File: src/rtl/regfile_write_arbiter_if.sv
// Bundle between the datapath and the register-file write arbiter:
// WB and MD write requests in, register-file write port and hazard info out.
interface regfile_write_arbiter_if #(
    parameter int REG_SELECT_WIDTH = 5,
    parameter int DATA_WIDTH       = 32
);
    // WB has no ready: a WbValid is either granted this cycle or dropped (select 0),
    // unless WbStall is high, in which case upstream holds it. An MD result transfers
    // on a posedge where MdValid && MdReady; MdValid/MdSelect/MdData stay stable until then.
    logic                              WbValid;
    logic [REG_SELECT_WIDTH-1:0]       WbSelect;
    logic [DATA_WIDTH-1:0]             WbData;
    logic                              WbStall;
    logic                              MdValid;
    logic                              MdReady;
    logic [REG_SELECT_WIDTH-1:0]       MdSelect;
    logic [DATA_WIDTH-1:0]             MdData;
    logic                              WriteEnable;
    logic [REG_SELECT_WIDTH-1:0]       WriteSelect;
    logic [DATA_WIDTH-1:0]             WriteData;
    logic [(1<<REG_SELECT_WIDTH)-1:0]  PendingMask;

    modport master (
        output WbValid, WbSelect, WbData, MdValid, MdSelect, MdData,
        input  WbStall, MdReady, WriteEnable, WriteSelect, WriteData, PendingMask
    );

    modport slave (
        input  WbValid, WbSelect, WbData, MdValid, MdSelect, MdData,
        output WbStall, MdReady, WriteEnable, WriteSelect, WriteData, PendingMask
    );
endinterface

File: src/rtl/regfile_write_arbiter.sv
// Shares the register-file write port between WB (priority) and a small MD result FIFO.
// Define REGFILE_ARB_STARVE_EN to enable the starvation guard that forces a one-cycle WB stall.
module regfile_write_arbiter #(
    parameter int REG_SELECT_WIDTH = 5,
    parameter int DATA_WIDTH       = 32,
    parameter int FIFO_DEPTH_LOG2  = 1,
    parameter int STARVE_LIMIT     = 4
) (
    input logic                    Clk,
    input logic                    Reset,
    regfile_write_arbiter_if.slave bus
);
    localparam int DEPTH    = 1 << FIFO_DEPTH_LOG2;
    localparam int NUM_REGS = 1 << REG_SELECT_WIDTH;
    localparam logic [FIFO_DEPTH_LOG2:0]   COUNT_ONE = 1;
    localparam logic [FIFO_DEPTH_LOG2-1:0] PTR_ONE   = 1;

    logic [REG_SELECT_WIDTH-1:0] fifo_sel  [DEPTH];
    logic [DATA_WIDTH-1:0]       fifo_data [DEPTH];
    logic [DEPTH-1:0]            fifo_live;
    logic [DEPTH-1:0]            live_next;
    logic [FIFO_DEPTH_LOG2-1:0]  wr_ptr;
    logic [FIFO_DEPTH_LOG2-1:0]  rd_ptr;
    logic [FIFO_DEPTH_LOG2:0]    count;
    logic [FIFO_DEPTH_LOG2:0]    count_next;
    logic [NUM_REGS-1:0]         pending_mask;
    logic [NUM_REGS-1:0]         mask_next;

    logic                        write_enable;
    logic [REG_SELECT_WIDTH-1:0] write_select;
    logic [DATA_WIDTH-1:0]       write_data;

    logic full;
    logic empty;
    logic head_live;
    logic md_ready;
    logic push;
    logic wb_grant;
    logic pop;
    logic md_grant;
    logic stall;

    // Count only reaches DEPTH when full, so its top bit is the full flag.
    always_comb begin
        full      = count[FIFO_DEPTH_LOG2];
        empty     = (count == '0);
        head_live = !empty && fifo_live[rd_ptr];
        md_ready  = !full;
        push      = bus.MdValid && md_ready && (bus.MdSelect != '0);
        wb_grant  = bus.WbValid && !stall && (bus.WbSelect != '0);
        pop       = !wb_grant && !empty;
        md_grant  = pop && head_live;
    end

    // Kill before push: an entry pushed alongside a WB write to the same register is younger.
    always_comb begin
        live_next = fifo_live;
        if (pop) begin
            live_next[rd_ptr] = 1'b0;
        end
        if (wb_grant) begin
            for (int i = 0; i < DEPTH; i++) begin
                if (fifo_sel[i] == bus.WbSelect) begin
                    live_next[i] = 1'b0;
                end
            end
        end
        if (push) begin
            live_next[wr_ptr] = 1'b1;
        end
    end

    always_comb begin
        mask_next = '0;
        for (int i = 0; i < DEPTH; i++) begin
            if (live_next[i]) begin
                if (push && (FIFO_DEPTH_LOG2'(i) == wr_ptr)) begin
                    mask_next[bus.MdSelect] = 1'b1;
                end else begin
                    mask_next[fifo_sel[i]] = 1'b1;
                end
            end
        end
    end

    always_comb begin
        count_next = count;
        case ({push, pop})
            2'b10:   count_next = count + COUNT_ONE;
            2'b01:   count_next = count - COUNT_ONE;
            default: count_next = count;
        endcase
    end

    always_ff @(posedge Clk) begin
        if (push) begin
            fifo_sel[wr_ptr]  <= bus.MdSelect;
            fifo_data[wr_ptr] <= bus.MdData;
        end
    end

    always_ff @(posedge Clk) begin
        if (!Reset) begin
            wr_ptr       <= '0;
            rd_ptr       <= '0;
            count        <= '0;
            fifo_live    <= '0;
            pending_mask <= '0;
            write_enable <= 1'b0;
            write_select <= '0;
            write_data   <= '0;
        end else begin
            count        <= count_next;
            fifo_live    <= live_next;
            pending_mask <= mask_next;
            if (push) begin
                wr_ptr <= wr_ptr + PTR_ONE;
            end
            if (pop) begin
                rd_ptr <= rd_ptr + PTR_ONE;
            end
            write_enable <= wb_grant || md_grant;
            if (wb_grant) begin
                write_select <= bus.WbSelect;
                write_data   <= bus.WbData;
            end else if (md_grant) begin
                write_select <= fifo_sel[rd_ptr];
                write_data   <= fifo_data[rd_ptr];
            end
        end
    end

`ifdef REGFILE_ARB_STARVE_EN
    localparam int STARVE_WIDTH = $clog2(STARVE_LIMIT + 1);

    logic [STARVE_WIDTH-1:0] starve_cnt;
    logic [STARVE_WIDTH-1:0] starve_next;

    // A stall cycle always pops the live head, so the counter never passes the limit.
    always_comb begin
        starve_next = starve_cnt;
        if (pop || empty) begin
            starve_next = '0;
        end else if (head_live) begin
            starve_next = starve_cnt + STARVE_WIDTH'(1);
        end
    end

    always_ff @(posedge Clk) begin
        if (!Reset) begin
            starve_cnt <= '0;
            stall      <= 1'b0;
        end else begin
            starve_cnt <= starve_next;
            stall      <= (starve_next == STARVE_WIDTH'(STARVE_LIMIT));
        end
    end
`else
    assign stall = 1'b0;
`endif

    assign bus.MdReady     = md_ready;
    assign bus.WbStall     = stall;
    assign bus.WriteEnable = write_enable;
    assign bus.WriteSelect = write_select;
    assign bus.WriteData   = write_data;
    assign bus.PendingMask = pending_mask;

endmodule

File: src/flat_wrapper.sv
// flat-port wrapper written by rule: the top's interface ports become plain ports
module regfile_write_arbiter_flat 
#(
    parameter int REG_SELECT_WIDTH = 5,
    parameter int DATA_WIDTH       = 32,
    parameter int FIFO_DEPTH_LOG2  = 1,
    parameter int STARVE_LIMIT     = 4
)
  (Clk, Reset, bus_WbValid, bus_WbSelect, bus_WbData, bus_MdValid, bus_MdSelect, bus_MdData, bus_WbStall, bus_MdReady, bus_WriteEnable, bus_WriteSelect, bus_WriteData, bus_PendingMask);
  regfile_write_arbiter_if #(.REG_SELECT_WIDTH(REG_SELECT_WIDTH), .DATA_WIDTH(DATA_WIDTH)) bus_i ();
  input logic Clk;
  input logic Reset;
  input wire logic [$bits(bus_i.WbValid)-1:0] bus_WbValid;
  input wire logic [$bits(bus_i.WbSelect)-1:0] bus_WbSelect;
  input wire logic [$bits(bus_i.WbData)-1:0] bus_WbData;
  input wire logic [$bits(bus_i.MdValid)-1:0] bus_MdValid;
  input wire logic [$bits(bus_i.MdSelect)-1:0] bus_MdSelect;
  input wire logic [$bits(bus_i.MdData)-1:0] bus_MdData;
  output wire logic [$bits(bus_i.WbStall)-1:0] bus_WbStall;
  output wire logic [$bits(bus_i.MdReady)-1:0] bus_MdReady;
  output wire logic [$bits(bus_i.WriteEnable)-1:0] bus_WriteEnable;
  output wire logic [$bits(bus_i.WriteSelect)-1:0] bus_WriteSelect;
  output wire logic [$bits(bus_i.WriteData)-1:0] bus_WriteData;
  output wire logic [$bits(bus_i.PendingMask)-1:0] bus_PendingMask;
  assign bus_i.WbValid = bus_WbValid;
  assign bus_i.WbSelect = bus_WbSelect;
  assign bus_i.WbData = bus_WbData;
  assign bus_i.MdValid = bus_MdValid;
  assign bus_i.MdSelect = bus_MdSelect;
  assign bus_i.MdData = bus_MdData;
  assign bus_WbStall = bus_i.WbStall;
  assign bus_MdReady = bus_i.MdReady;
  assign bus_WriteEnable = bus_i.WriteEnable;
  assign bus_WriteSelect = bus_i.WriteSelect;
  assign bus_WriteData = bus_i.WriteData;
  assign bus_PendingMask = bus_i.PendingMask;
  regfile_write_arbiter #(.REG_SELECT_WIDTH(REG_SELECT_WIDTH), .DATA_WIDTH(DATA_WIDTH), .FIFO_DEPTH_LOG2(FIFO_DEPTH_LOG2), .STARVE_LIMIT(STARVE_LIMIT)) u_core (.Clk(Clk), .Reset(Reset), .bus(bus_i));
endmodule
File: config.mk
export PLATFORM = asap7
export DESIGN_NAME = regfile_write_arbiter_flat
export DESIGN_NICKNAME = d
export VERILOG_FILES = /design/src/rtl/regfile_write_arbiter_if.sv /design/src/rtl/regfile_write_arbiter.sv /design/src/flat_wrapper.sv
export SDC_FILE = /design/constraint.sdc
export NUM_CORES = 1
export LEC_CHECK = 0
export BUFFER_PORTS_ARGS = -buffer_cell BUFx2_ASAP7_75t_R
export CAP_MARGIN = 25
export CORE_MARGIN = 1
export CORE_UTILIZATION = 50
export CORNER = TC
export CTS_CLUSTER_DIAMETER = 40
export CTS_CLUSTER_SIZE = 14
export DETAILED_ROUTE_END_ITERATION = 8
export HOLD_SLACK_MARGIN = 3.0
export PLACE_DENSITY = 0.78
export SYNTH_ARGS = -nofsm -noshare
export SYNTH_HDL_FRONTEND = slang
export SYNTH_SLANG_ARGS = --single-unit
export TNS_END_PERCENT = 5
File: constraint.sdc
# times in ps, capacitances in fF
create_clock -name Clk -period 495 [get_ports Clk]
set_input_delay 49.5 -clock Clk [delete_from_list [all_inputs] [get_ports Clk]]
set_output_delay 49.5 -clock Clk [all_outputs]
set_load 5 [all_outputs]
# Word level (Yosys, flattened, before mapping)
# Memory sizes are Yosys's and may differ from the RTL's. A register that Yosys moved wholly into a read port is not among the register bits.
# Cells that the tools add are included.
# Widths: inputs -> output; s select.
# op_classes
add_sub_neg,4
n_lt_le_gt_ge,10
eq_ne,4
mux,32
bitwise_logic,6
reduce_logical,22
# op_table
op,n
$mux 32,6
$or 32x32->32,2
$lt 5x6->1 const B,3
$demux 1 s5,3
$ge 5x1->1 const B,3
$mux 1,15
$logic_and 1x1->1,13
$eq 5x5->1,2
$mux 5,2
$reduce_bool 5->1,2
$mux 2,3
$lt 1x2->1 const B,2
$pmux 2 s2,1
$reduce_bool 2->1,2
$logic_not 1->1,3
$add 1x1->1 const B,2
$add 2x1->2 const B,1
$and 2x2->2,1
$demux 1 s1,2
$eq 2x1->1 const B,1
$eq 2x2->1 const B,1
$ge 1x1->1 const B,2
$logic_not 2->1,1
$not 2->2,1
other kinds (4),4
# totals
register_bits,76
mem_bits_rw,74
inputBits,78
n_memories,2
# mem_list
name,words,word_bits,rd,rd_ports_with_merged_regs,write_ports,line_no,source
u_core.fifo_data,2,32,1,1,1,regfile_write_arbiter.sv:19,logic [DATA_WIDTH-1:0] fifo_data [DEPTH];
u_core.fifo_sel,2,5,3,1,1,regfile_write_arbiter.sv:18,logic [REG_SELECT_WIDTH-1:0] fifo_sel [DEPTH];

# Longest topological paths before layout
# Gate-level depths: netlist of run 1.
# logic_depth
word_depth,15
depth_mapped,8

# Least setup slack after synthesis of run 1
# No wires, ideal clock.
# synth_timing
path_type,register to register
start,register u_core.count[1]
end,memory u_core.fifo_data[0][21]
setup_ps,19.9
arrival_ps,285.1
slack_ps,190.0
stages_incl_launch_ff,7
n_path_buf,3
period_less_slack_ps,305.0
cell_sequence,DFFHQNx1 -> AND2x2 -> AND3x1 -> BUFx3 -> BUFx2 -> BUFx3 -> AO21x1
# synth_between
elab_chain_len,5
# synth_rtl
element,line_no,source
start: declaration,regfile_write_arbiter.sv:24,logic [FIFO_DEPTH_LOG2:0] count;
start signal: assignment,regfile_write_arbiter.sv:113,count <= count_next;
$logic_not 1->1,regfile_write_arbiter.sv:48,md_ready = !full;
$logic_and 1x1->1 (2 in a row),regfile_write_arbiter.sv:49,push = bus.MdValid && md_ready && (bus.MdSelect != '0);
$mux 1,regfile_write_arbiter.sv:96,if (push) begin
$mux 1 (implied by the code),regfile_write_arbiter.sv:98,fifo_data[wr_ptr] <= bus.MdData;
end: declaration,regfile_write_arbiter.sv:19,
# No other way between the ends.

# Worst setup path after layout of run 1
# layout_timing
start,register u_core.count[1]
end,memory u_core.fifo_data[0][30]
# Same word-level chain as after synthesis.

==> results of run 1 <==
==> path summary, 6_finish.rpt <==
path	from	to	cells past startpoint
setup / recovery	u_core.count[1]	u_core.fifo_data[0][30]	6
setup reg to reg	u_core.count[1]	u_core.fifo_data[0][30]	6
hold reg to reg	u_core.fifo_data[1][29]	u_core.fifo_data[1][29]	2
hold / removal	bus_MdData[8]	u_core.fifo_data[0][8]	3
==> state kept, by name, summed over array words and instances (netlist names), named ones only <==
signal and flops:
u_core.wr_ptr 1, u_core.rd_ptr 1, u_core.fifo_data 64, u_core.bus.WriteSelect 5, u_core.bus.WriteEnable 1, u_core.fifo_live 2, u_core.fifo_sel 10, u_core.bus.WriteData 32
u_core.bus.PendingMask 32, u_core.count 2
==> layer usage <==
metal  share of wire  global-route usage
M7                 0                   0
M6                 0                   0
M5             0.039              0.0332
M4              0.13              0.0308
M3              0.47               0.207
M2              0.37               0.259
==> cells by family after synthesis <==
family                 synth area share
AO/OA/AOI/OAI                     0.226
XOR/XNOR                         0.0171
buffers and inverters             0.100
flip-flops                        0.391
other                          0.000388
AND/OR/NAND/NOR                   0.265
==> repair_timing <==
| item | 4_1_cts | 5_1_grt |
|---|---|---|
| setup buffers | 0 | 0 |
| hold endpoints to repair | 63 | 11 |
| hold buffers | 51 | 11 |
==> through the flow <==
| step | std cells | total power [mW] | instance area [um^2] | hold WS, ps |
|---|---|---|---|---|
| final | 1237 | 1.21 | 133 | 6.21 |
| after global placement | 1143 | 0.860 | 122 | 64.8 |
| after detailed placement | 1143 | 0.863 | 122 | 65.0 |
| after floorplan | 949 | 0.807 | 113 | 57.7 |
| after global routing | 1237 | 1.24 | 133 | 3.28 |
| after CTS | 1226 | 1.20 | 132 | 3.05 |
==> power groups by stage <==
| stage | logic (mW) | clock network, mW | registers [mW] |
|---|---|---|---|
| floorplan | 0.302 | 0 | 0.506 |
| global placement | 0.339 | 0 | 0.521 |
| global route | 0.368 | 0.355 | 0.512 |
| detailed placement | 0.342 | 0 | 0.522 |
| CTS | 0.350 | 0.345 | 0.509 |
| finish | 0.353 | 0.343 | 0.509 |
==> critical path, stage by stage, from the launching register on <==
cell and delay [ps]:
DFFHQNx1 50, BUFx3 25, AND2x2 44, AND3x1 101, BUFx3 81, NOR2x1 23
AO21x1 25
==> placed cells by master (no fill, tap or decap), drive strengths merged <==
cell / count
AO32: 31
INV: 131
OR3: 37
NAND3: 2
OR2: 6
BUF: 244
OA21: 3
NOR2: 35
AO221: 3
AND5: 9
AOI21: 1
NAND2: 39
DFFHQN: 151
XNOR2: 12
AND4: 4
OA211: 76
AND2: 65
AO22: 7
AO33: 1
TIELO: 1
CKINVDC: 5
AO21: 126
AND3: 134
OR5: 4
==> cell type report <==
| type | instances | area [um^2] |
|---|---|---|
| Multi-Input combinational cell | 595 | 57.2 |
| Timing Repair Buffer | 225 | 16.9 |
| Clock buffer | 19 | 3.69 |
| Fill cell | 1186 | 89.1 |
| Tie cell | 1 | 0.0437 |
| Sequential cell | 151 | 44.0 |
| Inverter | 123 | 5.38 |
| Tap cell | 110 | 3.21 |
| Clock inverter | 13 | 2.54 |
==> results.cfg, run 1 <==
[global_route]
grt_pass1_vias = 8166
grt_pass1_wl_mm = 4.03
grt-ovfl-total = 0
grt_usage = 0.108
grt_max_degree = 64

[sta]
finalSetupTns_ps = 0
hold_violations = 0
fmax_mhz = 2700
setup_violations = 0
min_period_ps = 370
fin_skew_ps = 6.58
slew_headroom = 0.453
tightest_slew_ps = 175
fin_crit_sh = 0.748
drv_slew = 0
rsz0062_at_grt = no
setup_slack_ps = 125

[detailed_routing]
drc_errors = 0
firstDrtPassIters = 4
via_per_inst = 7.47
wl_per_cell_um = 2.09
drt-total-wl_mm = 2.59
ant_nets = 0
m4_wirelength_um = 328
drt-m2-wl_um = 953
drt_iter0_drc = 268
wl_m3_mm = 1.20
num_vias = 9235

[clock_network]
cts.sink_count = 151
clkSlewWorstSetupHoldPaths_ps = 17
clk_latency_ps = 86
h-tree-depth = 4
clockBufferDepth = 2
cts.repair.resized = 0
cts_buffers = 17
cts_tree = done
root_buffer = BUFx4

[placement]
dp_hpwl_mm = 1.76
gp_congestion = 0.604
io_buffers = 148
place_ws_ps = 119

[synthesis]
synthCells = 949
synth_commonest_cells = 151 x DFFHQNx1, 134 x AND3x1, 126 x AO21x1
ys.flop_type = DFFHQNx1
synth_seq_cells = 151
syn_area_um2 = 113
async_flop_share = 0
synth_area_leaders = DFFHQNx1 39%, AND3x1 10%, AO21x1 9.8%, OA211x2 7.9%, AND2x2 5.0%
avgSynthCellArea_um2 = 0.119
yosysUniqueCellTypes = 25
synth.yosys.seq_area_share = 0.391
synth_nets = 1027
yosysWarnings = 1
synth_top_cell_by_area = DFFHQNx1
yosys.area.top_type_share = 0.391
synth.most_common_cell = DFFHQNx1

[pwr]
power_density_nw_per_um2 = 9070
switching_share = 0.333
p_int_mw = 0.805
ir_drop_mv = 3.44
pwr-share-clk = 0.284
p_leak_nw = 118
combPwrFrac = 0.293
switching_power_mw = 0.401
pwr-share-seq = 0.422

[critical_path]
cp_data_arrival_time_ps = 449
worstPathMaxFanout = 32
r2r_setup_slack_ps = 125
worst-setup-path-type = flop to flop
end_kind = flop
crit_required_ps = 574
critPathLaunchType = flop

[die]
die_h_um = 17.0
io-pin-count = 150
die-area_um2 = 289
die_w_um = 17.0
initial_utilization = 0.507
row_count = 55
coreArea_um2 = 222

[hold_path]
hold_path.class = primary input to flop

[finish]
syn_to_final_growth_pct = 18.1
drive_gt1_frac = 0.374
n_antenna_cell = 0
nets = 1192
fin_util = 0.599

[run_status]
status = complete, no violations

[run]
maxCapViolCount = 0
Note: power is estimated with default switching activity, not from simulation.
==> run 2: changes to the inputs <==
ABC_AREA = 1   (was unset)
PLACE_DENSITY = 0.76   (was 0.78)
clock period = 350 ps   (was 495 ps; I/O delays follow)
==> results.cfg, run 2 <==
[run_status]
status = complete, no violations

[placement]
dp_hpwl_mm = 2.01
io_buffers = 148
gp_congestion = 0.574
place_inst = 1451
dpl_cell_area_um2 = 148
place_ws_ps = 25.6

[critical_path]
worstPathMaxFanout = 85
crit_required_ps = 419
worst-setup-path-type = flop to flop
r2r-end = u_core.bus.PendingMask[23]
critPathLaunchType = flop
worst_path_max_delay_cell = DFFHQNx1
cp_data_arrival_time_ps = 385
reg2reg_depth = 9
cp_slowest_stage_delay_ps = 57
r2r_start = u_core.count[1]
crit_chain = NAND2x1 -> INVx1 -> OAI21x1 -> INVx2 -> NAND2x2 -> BUFx10 -> OAI21x1 -> NAND2x1 -> AOI21x1
r2r_setup_slack_ps = 33
end_kind = flop

[synthesis]
synth_top_cell_by_area = DFFHQNx1
yosysUniqueCellTypes = 22
ys.flop_type = DFFHQNx1
synth.yosys.seq_area_share = 0.322
synth_nets = 1314
yosysWarnings = 1
async_flop_share = 0
synth.most_common_cell = INVx1
synth_area_leaders = DFFHQNx1 32%, NOR2x1 12%, OAI21x1 10%, AO21x1 7.2%, INVx1 7.1%
avgSynthCellArea_um2 = 0.111
synthCells = 1236
synth_seq_cells = 151
syn_area_um2 = 137
synth_commonest_cells = 221 x INVx1, 183 x NOR2x1, 151 x DFFHQNx1
yosys.area.top_type_share = 0.322

[run]
maxCapViolCount = 0

[clock_network]
cts.sink_count = 151
root_buffer = BUFx4
h-tree-depth = 4
cts_tree = done
clkSlewWorstSetupHoldPaths_ps = 19
clk_latency_ps = 86
clockBufferDepth = 2
cts.repair.resized = 0
cts_buffers = 17
postCtsSetupBuffers = 0

[sta]
finalSetupTns_ps = 0
setup_violations = 0
fmax_mhz = 3160
min_period_ps = 317
hold_violations = 0
fin_crit_sh = 0.905
whs_ps = 6.01
rsz0062_at_grt = no
slew_headroom = 0.294
drv_slew = 0
tightest_slew_ps = 226
setup_slack_ps = 33.2
fin_skew_ps = 5.92

[die]
die-area_um2 = 344
initial_utilization = 0.513
io-pin-count = 150
die_w_um = 18.5
coreArea_um2 = 267
die_h_um = 18.5
row_count = 60

[pwr]
finalPower_mw = 2.06
p_leak_nw = 140
power_density_nw_per_um2 = 12700
ir_drop_mv = 6.45

[detailed_routing]
wl_per_cell_um = 1.85
wl_m3_mm = 1.39
num_vias = 10300
drc_errors = 0
firstDrtPassIters = 4
m4_wirelength_um = 282
ant_nets = 0
drt-m2-wl_mm = 1.13
drt_iter0_drc = 201
via_per_inst = 6.52
drt-total-wl_mm = 2.92

[hold_path]
hold_path_depth = 5
holdPathEnd = u_core.fifo_data[0][7]
hold_path.class = primary input to flop
hold_path.startpoint = bus_MdData[7]

[finish]
largest-register = u_core.fifo_data
largest_register_ffs = 64
mostFrequentLayoutCell = BUFx2
syn_to_final_growth_pct = 18.7
n_antenna_cell = 0
nets = 1526
fin_util = 0.609
num-fill-cells = 1455
final_cell_mix = 246 x BUFx2, 218 x INVx1, 183 x NOR2x1
drive_gt1_frac = 0.294
finalNonFillerCells = 1581
design_area_um2 = 162

[global_route]
grt_pass1_vias = 9662
grt_max_degree = 86
grt_usage = 0.103
grt-ovfl-total = 0
grt_pass1_wl_mm = 4.62
## run 2: area by class of cell
class                      count  area (um^2)  share of cell area
inverter                     224         9.90              0.0610
tap                          120         3.50              0.0215
timing repair buffer         276         21.3               0.131
multi-input combinational    777         76.8               0.473
clock buffer                  19         3.92              0.0242
tie                            1       0.0437            0.000269
sequential                   151         44.1               0.271
clock inverter                13         2.92              0.0180
## run 2: worst max-delay path by stage
stage	startpoint	to	slack [ps]	depth (start not counted)
after floorplan	u_core.count[1]	u_core.bus.PendingMask[25]	54	8
after global placement	bus_MdSelect[2]	u_core.bus.PendingMask[4]	29	9
after detailed placement	bus_MdSelect[2]	u_core.bus.PendingMask[12]	26	9
after CTS	u_core.count[1]	u_core.bus.PendingMask[13]	46	9
after global routing	u_core.count[1]	u_core.bus.PendingMask[22]	29	9
final	u_core.count[1]	u_core.bus.PendingMask[23]	33	9
## run 2: timing repair
action,in CTS,in global routing
hold endpoints to repair,109,31
setup endpoints to repair,0,0
hold buffers,71,27
## run 2: worst max-delay path, delay by kind of cell (launching register included)
kind	cells	cell delay, ps
AO/OA/AOI/OAI	3	67
buffers and inverters	3	93
flip-flops	1	57
AND/OR/NAND/NOR	3	47
## run 2: logic make-up (layout without fill, tap and decap cells)
| kind of cell | Yosys count | count (layout) | share of synthesized area |
|---|---|---|---|
| flip-flops | 151 | 151 | 0.322 |
| other | 1 | 1 | 0.000320 |
| XOR/XNOR | 12 | 12 | 0.0141 |
| AO/OA/AOI/OAI | 378 | 378 | 0.290 |
| AND/OR/NAND/NOR | 387 | 387 | 0.257 |
| buffers and inverters | 307 | 532 | 0.117 |
## run 2: power breakdown
part           total (mW)  internal [mW]  switching (mW)
Sequential          0.793          0.698          0.0955
Combinational       0.752          0.311           0.440
Clock               0.515          0.264           0.251
Total                2.06           1.27           0.787
## run 2: layer usage
metal	GRT usage	share of wire
M2	0.241	0.39
M3	0.204	0.48
M4	0.0249	0.097
M5	0.0309	0.041
M6	0	0
M7	0	0
